`config.mk`:
```
export PLATFORM = asap7
export DESIGN_NAME = pdp8_opr_sequencer_flat
export DESIGN_NICKNAME = d
export VERILOG_FILES = /design/src/rtl/pdp8_opr_sequencer_if.sv /design/src/rtl/pdp8_opr_sequencer.sv /design/src/flat_wrapper.sv
export SDC_FILE = /design/constraint.sdc
export NUM_CORES = 1
export LEC_CHECK = 0
export BUFFER_PORTS_ARGS = -buffer_cell BUFx2_ASAP7_75t_R
export CAP_MARGIN = 20
export CORE_UTILIZATION = 30
export CORNER = BC
export DETAILED_ROUTE_END_ITERATION = 16
export MAX_ROUTING_LAYER = M5
export PLACE_DENSITY = 0.49
export SYNTH_ARGS = -nofsm -noshare
export SYNTH_HDL_FRONTEND = slang
export SYNTH_SLANG_ARGS = --single-unit
```
`constraint.sdc`:
```
# times in ps, capacitances in fF
create_clock -name clk -period 260 [get_ports clk]
set_input_delay 26 -clock clk [delete_from_list [all_inputs] [get_ports clk]]
set_output_delay 26 -clock clk [all_outputs]
set_load 1 [all_outputs]
```
`src/rtl/pdp8_opr_sequencer_if.sv`:
```
// Handshake and datapath bundle between the main controller/datapath (master)
// and the PDP-8 OPR microinstruction sequencer (slave).
interface pdp8_opr_sequencer_if;
  // Controller/datapath -> sequencer
  logic        start;
  logic [11:0] instruction;
  logic        cyout;
  logic        accminus;
  logic        acczero;
  logic        resume;
  // Sequencer -> controller/datapath
  logic        busy;
  logic        done;
  logic        illegal;
  logic        clearacc;
  logic        clearcy;
  logic        compacc;
  logic        compcy;
  logic        incacc;
  logic        RL;
  logic        RR;
  logic        accwrite;
  logic        cywrite;
  logic        pcskip;
  logic        halt;

  modport master (
    output start, instruction, cyout, accminus, acczero, resume,
    input  busy, done, illegal, clearacc, clearcy, compacc, compcy, incacc,
           RL, RR, accwrite, cywrite, pcskip, halt
  );

  modport slave (
    input  start, instruction, cyout, accminus, acczero, resume,
    output busy, done, illegal, clearacc, clearcy, compacc, compcy, incacc,
           RL, RR, accwrite, cywrite, pcskip, halt
  );
endinterface

```
`src/rtl/pdp8_opr_sequencer.sv`:
```
// PDP-8 operate (OPR) microinstruction sequencer. Latches an OPR word and
// issues one datapath step per cycle in architectural order, skipping steps
// whose micro-op set is empty. Reports skip, halt, illegal and completion.
module pdp8_opr_sequencer #(
  parameter int IW     = 12,
  parameter bit HLT_EN = 1'b1
) (
  input  logic                  clk,
  input  logic                  rst,
  pdp8_opr_sequencer_if.slave   bus
);

  localparam logic [3:0] IDLE   = 4'd0;
  localparam logic [3:0] S_CLR  = 4'd1;
  localparam logic [3:0] S_CMP  = 4'd2;
  localparam logic [3:0] S_IAC  = 4'd3;
  localparam logic [3:0] S_ROT1 = 4'd4;
  localparam logic [3:0] S_ROT2 = 4'd5;
  localparam logic [3:0] S_SKIP = 4'd6;
  localparam logic [3:0] S_CLA2 = 4'd7;
  localparam logic [3:0] DONE   = 4'd8;

  logic [3:0]    state_q, state_d;
  logic [IW-1:0] word_q, word_d;
  logic          halt_q, halt_d;

  function automatic logic is_g1(input logic [11:0] w);
    return (w[11:9] == 3'b111) && !w[8];
  endfunction

  function automatic logic is_g2(input logic [11:0] w);
    return (w[11:9] == 3'b111) && w[8] && !w[0];
  endfunction

  // A rotate happens only when exactly one direction bit is set.
  function automatic logic rot_active(input logic [11:0] w);
    return is_g1(w) && (w[3] ^ w[2]);
  endfunction

  function automatic logic step_active(input logic [3:0] s, input logic [11:0] w);
    logic act;
    act = 1'b0;
    case (s)
      S_CLR:   act = is_g1(w) && (w[7] || w[6]);
      S_CMP:   act = is_g1(w) && (w[5] || w[4]);
      S_IAC:   act = is_g1(w) && w[0];
      S_ROT1:  act = rot_active(w);
      S_ROT2:  act = rot_active(w) && w[1];
      S_SKIP:  act = is_g2(w);
      S_CLA2:  act = is_g2(w) && w[7];
      default: act = 1'b0;
    endcase
    return act;
  endfunction

  // First active step strictly after cur; DONE when none remain. Illegal
  // words have no active steps, so they fall straight through to DONE.
  function automatic logic [3:0] next_step(input logic [3:0] cur, input logic [11:0] w);
    logic [3:0] nxt;
    nxt = DONE;
    for (int s = 7; s >= 1; s--) begin
      if (s[3:0] > cur && step_active(s[3:0], w)) nxt = s[3:0];
    end
    return nxt;
  endfunction

  // Next-state, word latch and sticky halt.
  always_comb begin
    // NOTE: every variable gets a default first so no path leaves it unassigned (no latch).
    state_d = state_q;
    word_d  = word_q;
    halt_d  = halt_q;
    case (state_q)
      IDLE: begin
        if (bus.start) begin
          word_d  = bus.instruction;
          state_d = next_step(IDLE, bus.instruction);
        end
      end
      DONE:    state_d = IDLE;
      default: state_d = next_step(state_q, word_q);
    endcase
    // Set has priority over resume when both happen in the same cycle.
    if (HLT_EN && state_q != IDLE && state_d == DONE && is_g2(word_q) && word_q[1])
      halt_d = 1'b1;
    else if (bus.resume)
      halt_d = 1'b0;
  end

  // State registers with asynchronous active-low reset.
  always_ff @(posedge clk or negedge rst) begin
    if (!rst) begin
      state_q <= IDLE;
      word_q  <= '0;
      halt_q  <= 1'b0;
    end else begin
      // NOTE: sequential state uses non-blocking assignments so all registers update together.
      state_q <= state_d;
      word_q  <= word_d;
      halt_q  <= halt_d;
    end
  end

  // Moore strobe decode from state and latched word; pcskip also looks at flags.
  always_comb begin
    bus.busy     = (state_q != IDLE);
    bus.done     = 1'b0;
    bus.illegal  = 1'b0;
    bus.clearacc = 1'b0;
    bus.clearcy  = 1'b0;
    bus.compacc  = 1'b0;
    bus.compcy   = 1'b0;
    bus.incacc   = 1'b0;
    bus.RL       = 1'b0;
    bus.RR       = 1'b0;
    bus.accwrite = 1'b0;
    bus.cywrite  = 1'b0;
    bus.pcskip   = 1'b0;
    bus.halt     = halt_q;
    case (state_q)
      S_CLR: begin
        bus.clearacc = word_q[7];
        bus.clearcy  = word_q[6];
        bus.accwrite = word_q[7];
        bus.cywrite  = word_q[6];
      end
      S_CMP: begin
        bus.compacc  = word_q[5];
        bus.compcy   = word_q[4];
        bus.accwrite = word_q[5];
        bus.cywrite  = word_q[4];
      end
      S_IAC: begin
        bus.incacc   = 1'b1;
        bus.accwrite = 1'b1;
        bus.cywrite  = 1'b1;
      end
      S_ROT1, S_ROT2: begin
        bus.RR       = word_q[3];
        bus.RL       = word_q[2];
        bus.accwrite = 1'b1;
        bus.cywrite  = 1'b1;
      end
      S_SKIP: begin
        bus.pcskip = word_q[3] ^ ((word_q[6] & bus.accminus) |
                                  (word_q[5] & bus.acczero)  |
                                  (word_q[4] & bus.cyout));
      end
      S_CLA2: begin
        bus.clearacc = 1'b1;
        bus.accwrite = 1'b1;
      end
      DONE: begin
        bus.done    = 1'b1;
        bus.illegal = !(is_g1(word_q) || is_g2(word_q));
      end
      default: ;
    endcase
  end

endmodule

```
`src/flat_wrapper.sv`:
```
// flat-port wrapper written by rule: the top's interface ports become plain ports
module pdp8_opr_sequencer_flat 
#(
  parameter int IW     = 12,
  parameter bit HLT_EN = 1'b1
)
  (clk, rst, bus_start, bus_instruction, bus_cyout, bus_accminus, bus_acczero, bus_resume, bus_busy, bus_done, bus_illegal, bus_clearacc, bus_clearcy, bus_compacc, bus_compcy, bus_incacc, bus_RL, bus_RR, bus_accwrite, bus_cywrite, bus_pcskip, bus_halt);
  pdp8_opr_sequencer_if bus_i ();
  input  logic clk;
  input  logic rst;
  input wire logic [$bits(bus_i.start)-1:0] bus_start;
  input wire logic [$bits(bus_i.instruction)-1:0] bus_instruction;
  input wire logic [$bits(bus_i.cyout)-1:0] bus_cyout;
  input wire logic [$bits(bus_i.accminus)-1:0] bus_accminus;
  input wire logic [$bits(bus_i.acczero)-1:0] bus_acczero;
  input wire logic [$bits(bus_i.resume)-1:0] bus_resume;
  output wire logic [$bits(bus_i.busy)-1:0] bus_busy;
  output wire logic [$bits(bus_i.done)-1:0] bus_done;
  output wire logic [$bits(bus_i.illegal)-1:0] bus_illegal;
  output wire logic [$bits(bus_i.clearacc)-1:0] bus_clearacc;
  output wire logic [$bits(bus_i.clearcy)-1:0] bus_clearcy;
  output wire logic [$bits(bus_i.compacc)-1:0] bus_compacc;
  output wire logic [$bits(bus_i.compcy)-1:0] bus_compcy;
  output wire logic [$bits(bus_i.incacc)-1:0] bus_incacc;
  output wire logic [$bits(bus_i.RL)-1:0] bus_RL;
  output wire logic [$bits(bus_i.RR)-1:0] bus_RR;
  output wire logic [$bits(bus_i.accwrite)-1:0] bus_accwrite;
  output wire logic [$bits(bus_i.cywrite)-1:0] bus_cywrite;
  output wire logic [$bits(bus_i.pcskip)-1:0] bus_pcskip;
  output wire logic [$bits(bus_i.halt)-1:0] bus_halt;
  assign bus_i.start = bus_start;
  assign bus_i.instruction = bus_instruction;
  assign bus_i.cyout = bus_cyout;
  assign bus_i.accminus = bus_accminus;
  assign bus_i.acczero = bus_acczero;
  assign bus_i.resume = bus_resume;
  assign bus_busy = bus_i.busy;
  assign bus_done = bus_i.done;
  assign bus_illegal = bus_i.illegal;
  assign bus_clearacc = bus_i.clearacc;
  assign bus_clearcy = bus_i.clearcy;
  assign bus_compacc = bus_i.compacc;
  assign bus_compcy = bus_i.compcy;
  assign bus_incacc = bus_i.incacc;
  assign bus_RL = bus_i.RL;
  assign bus_RR = bus_i.RR;
  assign bus_accwrite = bus_i.accwrite;
  assign bus_cywrite = bus_i.cywrite;
  assign bus_pcskip = bus_i.pcskip;
  assign bus_halt = bus_i.halt;
  pdp8_opr_sequencer #(.IW(IW), .HLT_EN(HLT_EN)) u_core (.clk(clk), .rst(rst), .bus(bus_i));
endmodule
```
==> results of run 1 <==
## synth_stat cells (all sizes together), types with 3 or more instances
library cell,number
NAND2,7
AO32,4
BUF,7
DFFASRHQN,17
INV,18
OA211,5
AND3,9
OA21,3
AO21,20
OR3,8
NOR2,19
AND2,7
AND4,4
## registers in the layout, indices dropped and copies added (netlist names)
signal           count
u_core.bus.halt      1
u_core.state_q       4
u_core.word_q       12
## area by class of cell
class                      instances  share of cell area
clock buffer                       4              0.0130
inverter                          18              0.0350
multi-input combinational         99               0.447
sequential                        17               0.286
tap                               56              0.0726
tie                               17              0.0331
timing repair buffer              34               0.113
## routing by layer
| metal | share of wire | GRT usage |
|---|---|---|
| M2 | 0.42 | 0.130 |
| M3 | 0.45 | 0.0969 |
| M4 | 0.083 | 0.0163 |
| M5 | 0.038 | 0.0197 |
| M6 | 0 | - |
| M7 | 0 | - |
## power by group through the flow
stage	combinational (mW)	sequential (mW)	clock, mW
final	0.129	0.138	0.0512
after CTS	0.130	0.138	0.0521
after global placement	0.129	0.141	0
after global routing	0.136	0.140	0.0549
after detailed placement	0.129	0.140	0
after floorplan	0.116	0.132	0
## per-stage QoR
stage / utilization / std cells / total power, mW / cell area (um^2) / worst slack [ps]
6_report: 0.383 / 245 / 0.318 / 22.5 / 32.0
5_1_grt: 0.383 / 245 / 0.331 / 22.5 / 23.8
4_1_cts: 0.383 / 245 / 0.320 / 22.5 / 32.0
3_5_place_dp: 0.376 / 240 / 0.269 / 22.1 / 61.4
3_3_place_gp: 0.376 / 240 / 0.269 / 22.1 / 63.8
2_1_floorplan: - / 158 / 0.248 / 19.0 / 85.8
## cell usage in the layout (no fill, tap or decap), types with 2 or more instances in the layout
| cell type | n |
|---|---|
| DFFASRHQNx1 | 17 |
| AO32x1 | 3 |
| AND4x1 | 4 |
| BUFx2 | 37 |
| OR2x2 | 2 |
| AND2x4 | 2 |
| OAI21x1 | 2 |
| AO21x1 | 13 |
| AND3x1 | 8 |
| NOR2x1 | 18 |
| TIEHIx1 | 17 |
| OA21x2 | 3 |
| OA211x2 | 5 |
| NAND2x1 | 7 |
| AND2x2 | 5 |
| INVx1 | 18 |
| AO21x2 | 7 |
| OR3x1 | 7 |
## path summary, 6_finish.rpt
kind                                          from           endpoint  cells past startpoint
worst max-delay path             u_core.state_q[2]       bus_accwrite                      6
worst min-delay path            bus_instruction[7]   u_core.word_q[7]                      2
worst max register to register   u_core.state_q[2]   u_core.word_q[3]                      5
worst min register to register     u_core.bus.halt    u_core.bus.halt                      2
max in group asynchronous                      rst  u_core.state_q[0]                      2
min in group asynchronous                      rst   u_core.word_q[9]                      2
## logic make-up (layout without fill, tap and decap cells)
| logic type | after synthesis | count (layout) | share of synthesized area |
|---|---|---|---|
| other | 1 | 17 | 0.00239 |
| XOR/XNOR | 3 | 3 | 0.0271 |
| flip-flops | 17 | 17 | 0.352 |
| AND/OR/NAND/NOR | 59 | 59 | 0.308 |
| AO/OA/AOI/OAI | 37 | 37 | 0.215 |
| buffers and inverters | 25 | 56 | 0.0957 |
## critical path: stages, from the launching register on
cell and delay [ps]:
DFFASRHQNx1 73, INVx1 19, OA211x2 27, AO21x1 16
OA21x2 13, NOR2x1 7, BUFx2 14
## timing repair
action / 4_1_cts / 5_1_grt
hold endpoints to repair: 17 / 0
setup buffers: 0 / 0
hold buffers: 1 / 0
==> impl_metrics.py, run 1 <==
metrics = {
    "status": {
        "outcome": "finished clean",
    },
    "floorplan": {
        "core_area_um2": 58.8,
        "pin_count": 33,
        "die_area_um2": 96.2,
        "initial_utilization": 0.311,
        "die_width_um": 9.81,
        "std_cell_rows": 28,
        "die_h_um": 9.81,
    },
    "clocking": {
        "cts.repair.resized": 0,
        "cts_max_path_buffers": 2,
        "cts_tree": "built",
        "clk_pin_slew_ps": 22,
        "numCtsBuffers": 3,
        "ctsHtreeMaxLevel": 1,
        "cts_root_buffer": "BUFx2",
        "cts_sinks": 17,
        "clk_latency_ps": 33,
    },
    "pwr": {
        "pwr-share-seq": 0.433,
        "clkPwrFrac": 0.161,
        "powerDensity_nw_per_um2": 14100,
        "p_sw_frac": 0.388,
        "ir_drop_v": 0.00198,
        "internal_power_mw": 0.195,
        "pwr-share-comb": 0.406,
        "leakagePower_nw": 11.6,
        "switchingPower_mw": 0.123,
    },
    "global_routing": {
        "grt_pass1_vias": 1338,
        "grt_pass1_wl_um": 672,
        "overflow": 0,
        "grt_max_degree": 18,
        "track_usage": 0.0698,
    },
    "placed_design": {
        "globalplace.congestion": 0.582,
        "io_buffers": 32,
        "dp_hpwl_um": 330,
    },
    "drt": {
        "routed_via_density": 5.80,
        "drcViolationCount": 0,
        "dr.pass1.iters": 3,
        "wl_m2_um": 169,
        "first_iter_violations": 45,
        "routed_wl_um": 398,
        "wl_m3_um": 179,
        "vias": 1421,
        "antenna_left": 0,
        "wl_m4_um": 33,
        "wl_per_cell_um": 1.62,
    },
    "logic_synthesis": {
        "netlist_area_um2": 18.3,
        "synth_top_area_cell": "DFFASRHQNx1",
        "syn_avg_cell_area_um2": 0.129,
        "synth_cells": 142,
        "synth_top_area_frac": 0.352,
        "synth_cell_types": 32,
        "synth-seq-cells": 17,
        "synthTopCellsByArea": "DFFASRHQNx1, NOR2x1, AO21x1, BUFx6f, INVx1",
        "synthFlopType": "DFFASRHQNx1",
        "seq_area_frac_synth": 0.352,
        "yosys_warnings": 1,
        "async_reset_ff_frac": 1.00,
    },
    "sta": {
        "hold_viol": 0,
        "relSlewSlack": 0.771,
        "fin_crit_ps": 228,
        "rsz0062_at_grt": "no",
        "hold_slack_ps": 4.77,
        "tns_ps": 0,
        "max_freq_mhz": 4390,
        "worst_slew_pin_slew_ps": 73.4,
        "maxSlewViolCount": 0,
        "fin_crit_sh": 0.877,
        "clock_skew_ps": 2.54,
        "setup_viol": 0,
    },
    "setup_path": {
        "worstSetupEndpointType": "output pin",
        "cp-start-kind": "flip-flop",
        "crit_arrival_ps": 202,
        "cp.required_ps": 234,
        "r2r_slack_ps": 58,
        "crit_fanout": 13,
        "worstSetupPathType": "reg2out",
    },
    "final_layout": {
        "seq_area_um2": 6.44,
        "antenna_cells": 0,
        "fin_nets": 209,
        "areaGrowthSynthToFinish_pct": 23.0,
        "multi_input_area_um2": 10.0,
        "fill_cells": 320,
        "drive_gt1_frac": 0.365,
    },
    "worst_hold_path": {
        "worstHoldPathType": "in2reg",
    },
    "run": {
        "drv_cap": 0,
    },
}
(Power assumes the default switching activity.)
==> run 2, diff against run 1 <==
CORE_UTILIZATION = 25   (was 30)
PLACE_DENSITY = 0.43   (was 0.49)
==> run 2 against run 1 <==
  * Combinational power about the same
  * Largest cell class unchanged
  * Clock skew up 0.054 ps
  * Core utilization down 6.3 points
  * Sequential power about the same
  * Fmax down 0.91%
  * Cell count up 2.9%
  * Highest routed layer unchanged
  * Flip-flop and latch count unchanged
  * Sequential share of layout area down 0.26 points
  * Die area up 16%
  * Hold slack worse by 0.47 ps
==> impl_metrics.py, run 2 (same netlist as run 1, synthesis figures left out) <==
metrics = {
    "status": {
        "outcome": "finished clean",
    },
    "sta": {
        "fin_crit_ps": 230,
        "max_freq_mhz": 4350,
        "clock_skew_ps": 2.60,
        "hold_viol": 0,
        "worst_slew_pin_slew_ps": 72.9,
        "setup_viol": 0,
        "relSlewSlack": 0.772,
        "maxSlewViolCount": 0,
        "tns_ps": 0,
        "fin_crit_sh": 0.885,
        "rsz0062_at_grt": "no",
    },
    "global_routing": {
        "grt_pass1_wl_um": 649,
        "overflow": 0,
        "grt_max_degree": 18,
        "track_usage": 0.0601,
        "grt_pass1_vias": 1372,
    },
    "final_layout": {
        "top_register": "u_core.word_q",
        "fin_area_um2": 22.7,
        "antenna_cells": 0,
        "final_util": 0.320,
        "drive_gt1_frac": 0.368,
        "seq_area_um2": 6.44,
        "multi_input_area_um2": 10.0,
        "fill_cells": 361,
        "fin_nets": 210,
        "final_common_cell": "BUFx2",
        "areaGrowthSynthToFinish_pct": 24.2,
        "largest_reg_flops": 12,
        "final_cell_count_no_fill": 252,
        "final_cell_mix": "BUFx2, INVx1, NOR2x1",
    },
    "setup_path": {
        "cpLargestDelayFamily": "flip-flops",
        "crit_end": "bus_accwrite",
        "cp.depth": 6,
        "crit_path_cell_trace": "INVx1, OA211x2, AO21x1, OA21x2, NOR2x1, BUFx2",
        "r2r-end": "u_core.bus.halt",
        "ff2ff_path_depth": 5,
        "cp_slowest_cell": "DFFASRHQNx1",
        "crit_start": "u_core.state_q[2]",
        "crit_fanout": 13,
        "reg2reg_from": "u_core.state_q[2]",
        "cp-start-kind": "flip-flop",
        "cp.required_ps": 234,
        "crit_arrival_ps": 204,
        "worstSetupPathType": "reg2out",
        "r2r_slack_ps": 68,
        "slowest_delay_ps": 73,
        "worstSetupEndpointType": "output pin",
        "critPathBufInv": 2,
    },
    "clocking": {
        "cts_tree": "built",
        "ctsHoldBuffers": 1,
        "clk_latency_ps": 33,
        "clk_pin_slew_ps": 22,
        "cts_sinks": 17,
        "numCtsBuffers": 3,
        "cts_root_buffer": "BUFx2",
        "cts_max_path_buffers": 2,
        "ctsHtreeMaxLevel": 1,
        "post_cts.repair.setup_buffers": 0,
        "cts.repair.resized": 0,
    },
    "pwr": {
        "ir_drop_v": 0.00234,
        "leakagePower_nw": 11.6,
        "powerDensity_nw_per_um2": 14100,
        "total_power_mw": 0.319,
    },
    "floorplan": {
        "core_area_um2": 71.0,
        "die_h_um": 10.6,
        "pin_count": 33,
        "std_cell_rows": 31,
        "die_area_um2": 111,
        "initial_utilization": 0.258,
        "die_width_um": 10.6,
    },
    "placed_design": {
        "dpl.cell_count": 247,
        "placed_area_um2": 22.3,
        "globalplace.congestion": 0.571,
        "dp_hpwl_um": 335,
        "io_buffers": 32,
    },
    "worst_hold_path": {
        "worstHoldPathType": "in2reg",
    },
    "drt": {
        "antenna_left": 0,
        "routed_via_density": 5.54,
        "vias": 1396,
        "wl_per_cell_um": 1.63,
        "routed_wl_um": 410,
        "drcViolationCount": 0,
        "first_iter_violations": 32,
        "dr.pass1.iters": 4,
    },
    "run": {
        "drv_cap": 0,
    },
}
## run 2: changes by cell type in the layout (fill, tap and decap cells not counted), sizes merged
cell,change
BUF,+1
## run 2: per-layer routing
layer	up-vias	global-route usage	wire, um
M7	-	-	0
M6	0	-	0
M5	0	0.0209	18
M4	17	0.0117	22
M3	62	0.0799	176
M2	757	0.115	193
M1	560	-	-
## run 2: per-stage QoR
stage | setup WS [ps] | hold WS [ps]
2_1_floorplan | 85.8 | 9.10
3_3_place_gp | 72.9 | 34.1
3_5_place_dp | 70.0 | 35.0
4_1_cts | 30.3 | 3.61
5_1_grt | 22.5 | 2.84
6_report | 29.9 | 4.30
## run 2: final cells by class
cell class | count | area share
clock buffers | 4 | 0.0128
inverters | 18 | 0.0347
multi-input cells | 99 | 0.443
flip-flops and latches | 17 | 0.284
well taps | 62 | 0.0796
tie cells | 17 | 0.0328
repair buffers | 35 | 0.114
## run 2: worst min-delay path by stage
stage	startpoint	to	slack, ps	cells after the start
6_report	bus_instruction[6]	u_core.word_q[6]	4	2
5_1_grt	bus_instruction[6]	u_core.word_q[6]	3	2
4_1_cts	bus_instruction[6]	u_core.word_q[6]	4	2
3_5_place_dp	rst	u_core.word_q[2]	35	1
3_3_place_gp	rst	u_core.word_q[3]	34	1
2_1_floorplan	rst	u_core.bus.halt	9	0
## run 2: power breakdown
| group | switching, mW | internal (mW) |
|---|---|---|
| registers | 0.0301 | 0.107 |
| clock network | 0.0316 | 0.0206 |
| logic | 0.0625 | 0.0677 |
==> run 3, diff against run 2 <==
clock period = 240 ps   (was 260 ps; I/O delays follow)
==> run 3 against run 2 <==
  * Flip-flop and latch count stayed put
  * Cell count is 0.40% higher
  * Clock-buffer cell count stayed put
  * First-iteration DRC count is 59% lower
  * Register-to-register slack worse by 20 ps
  * Non-clock buffer count is 1 higher
  * Hold slack worse by 2.5 ps
  * Critical path depth stayed put
  * Cell area is 1.0% higher
  * Wire length is 0.73% lower
  * Worst setup slack worse by 18 ps
==> impl_metrics.py, run 3 (same netlist as run 1, synthesis figures left out) <==
metrics = {
    "status": {
        "outcome": "finished clean",
    },
    "final_layout": {
        "areaGrowthSynthToFinish_pct": 25.4,
        "antenna_cells": 0,
        "seq_area_um2": 6.44,
        "top_register": "u_core.word_q",
        "final_cell_mix": "BUFx2, INVx1, NOR2x1",
        "largest_reg_flops": 12,
        "multi_input_area_um2": 10.0,
        "fill_cells": 382,
        "drive_gt1_frac": 0.372,
        "final_common_cell": "BUFx2",
        "fin_nets": 211,
        "final_util": 0.323,
    },
    "sta": {
        "setup_viol": 0,
        "max_freq_mhz": 4370,
        "fin_crit_ps": 229,
        "rsz0062_at_grt": "no",
        "finalWorstSetupSlack_ps": 11.4,
        "maxSlewViolCount": 0,
        "fin_crit_sh": 0.953,
        "worst_slew_pin_slew_ps": 73.7,
        "tns_ps": 0,
        "hold_viol": 0,
        "relSlewSlack": 0.770,
        "clock_skew_ps": 3.03,
    },
    "drt": {
        "vias": 1416,
        "routed_via_density": 5.60,
        "dr.pass1.iters": 2,
        "drcViolationCount": 0,
        "routed_wl_um": 407,
        "wl_per_cell_um": 1.61,
        "first_iter_violations": 13,
        "antenna_left": 0,
    },
    "clocking": {
        "numCtsBuffers": 3,
        "cts_root_buffer": "BUFx2",
        "clk_latency_ps": 34,
        "clk_pin_slew_ps": 24,
        "cts_tree": "built",
        "cts_max_path_buffers": 2,
        "ctsHtreeMaxLevel": 1,
        "cts_sinks": 17,
        "post_cts.repair.setup_buffers": 0,
    },
    "pwr": {
        "ir_drop_v": 0.00310,
        "leakagePower_nw": 11.9,
        "powerDensity_nw_per_um2": 16100,
        "total_power_mw": 0.369,
    },
    "floorplan": {
        "die_area_um2": 111,
        "initial_utilization": 0.258,
        "std_cell_rows": 31,
        "pin_count": 33,
        "core_area_um2": 71.0,
        "die_h_um": 10.6,
        "die_width_um": 10.6,
    },
    "placed_design": {
        "pre_cts_ws_ps": 51.2,
        "globalplace.congestion": 0.575,
        "dp_hpwl_um": 339,
        "io_buffers": 32,
    },
    "global_routing": {
        "grt_pass1_wl_um": 656,
        "track_usage": 0.0608,
        "overflow": 0,
        "grt_max_degree": 18,
        "grt_pass1_vias": 1393,
    },
    "setup_path": {
        "cp.required_ps": 216,
        "worstSetupPathType": "reg2out",
        "cp-start-kind": "flip-flop",
        "crit_fanout": 13,
        "crit_arrival_ps": 205,
        "worstSetupEndpointType": "output pin",
    },
    "worst_hold_path": {
        "worstHoldPathType": "in2reg",
    },
    "run": {
        "drv_cap": 0,
    },
}
## run 3: final cells by class
cell class | instances | share of cell area
Inverter | 18 | 0.0343
Sequential cell | 17 | 0.281
Clock buffer | 4 | 0.0197
Timing Repair Buffer | 36 | 0.116
Tie cell | 17 | 0.0324
Multi-Input combinational cell | 99 | 0.438
Tap cell | 62 | 0.0788
## run 3: timing repair
action | CTS | global route
resized for setup | 0 | 0
endpoints found under the setup margin | 0 | 0
endpoints found under the hold margin | 17 | 1
hold buffers | 1 | 1
## run 3: where the power goes
part	switching [mW]	internal, mW
Sequential	0.0326	0.116
Clock	0.0354	0.0450
Combinational	0.0671	0.0736
Total	0.135	0.234
## run 3: metal layers
| metal | GRT usage | up-vias | wire length [um] |
|---|---|---|---|
| M7 | - | - | 0 |
| M6 | - | 0 | 0 |
| M5 | 0.0201 | 0 | 16 |
| M4 | 0.0139 | 15 | 26 |
| M3 | 0.0880 | 51 | 187 |
| M2 | 0.107 | 786 | 176 |
| M1 | - | 564 | - |
## run 3: worst paths after layout
path                       slack (ps)                 to  cells after the start          startpoint
max reg2reg                        48    u_core.bus.halt                      5   u_core.state_q[2]
max                                11       bus_accwrite                      6   u_core.state_q[2]
min reg2reg                        49    u_core.bus.halt                      2     u_core.bus.halt
min in group asynchronous           5   u_core.word_q[2]                      2                 rst
max in group asynchronous         220  u_core.state_q[3]                      2                 rst
min                                 2   u_core.word_q[7]                      2  bus_instruction[7]
## run 3: metrics by stage
stage	instances	instance area [um^2]	hold WS, ps
after floorplan	158	19.0	7.10
after global placement	247	22.3	32.4
after detailed placement	247	22.3	31.9
after CTS	252	22.9	0.703
after global routing	253	22.9	0.661
final	253	22.9	1.84
## run 3: critical path, cell delays in order (launching register included)
cell and delay, ps:
DFFASRHQNx1 73, INVx1 20, OA211x2 27, AO21x1 16, OA21x2 13, NOR2x1 7
BUFx2 14
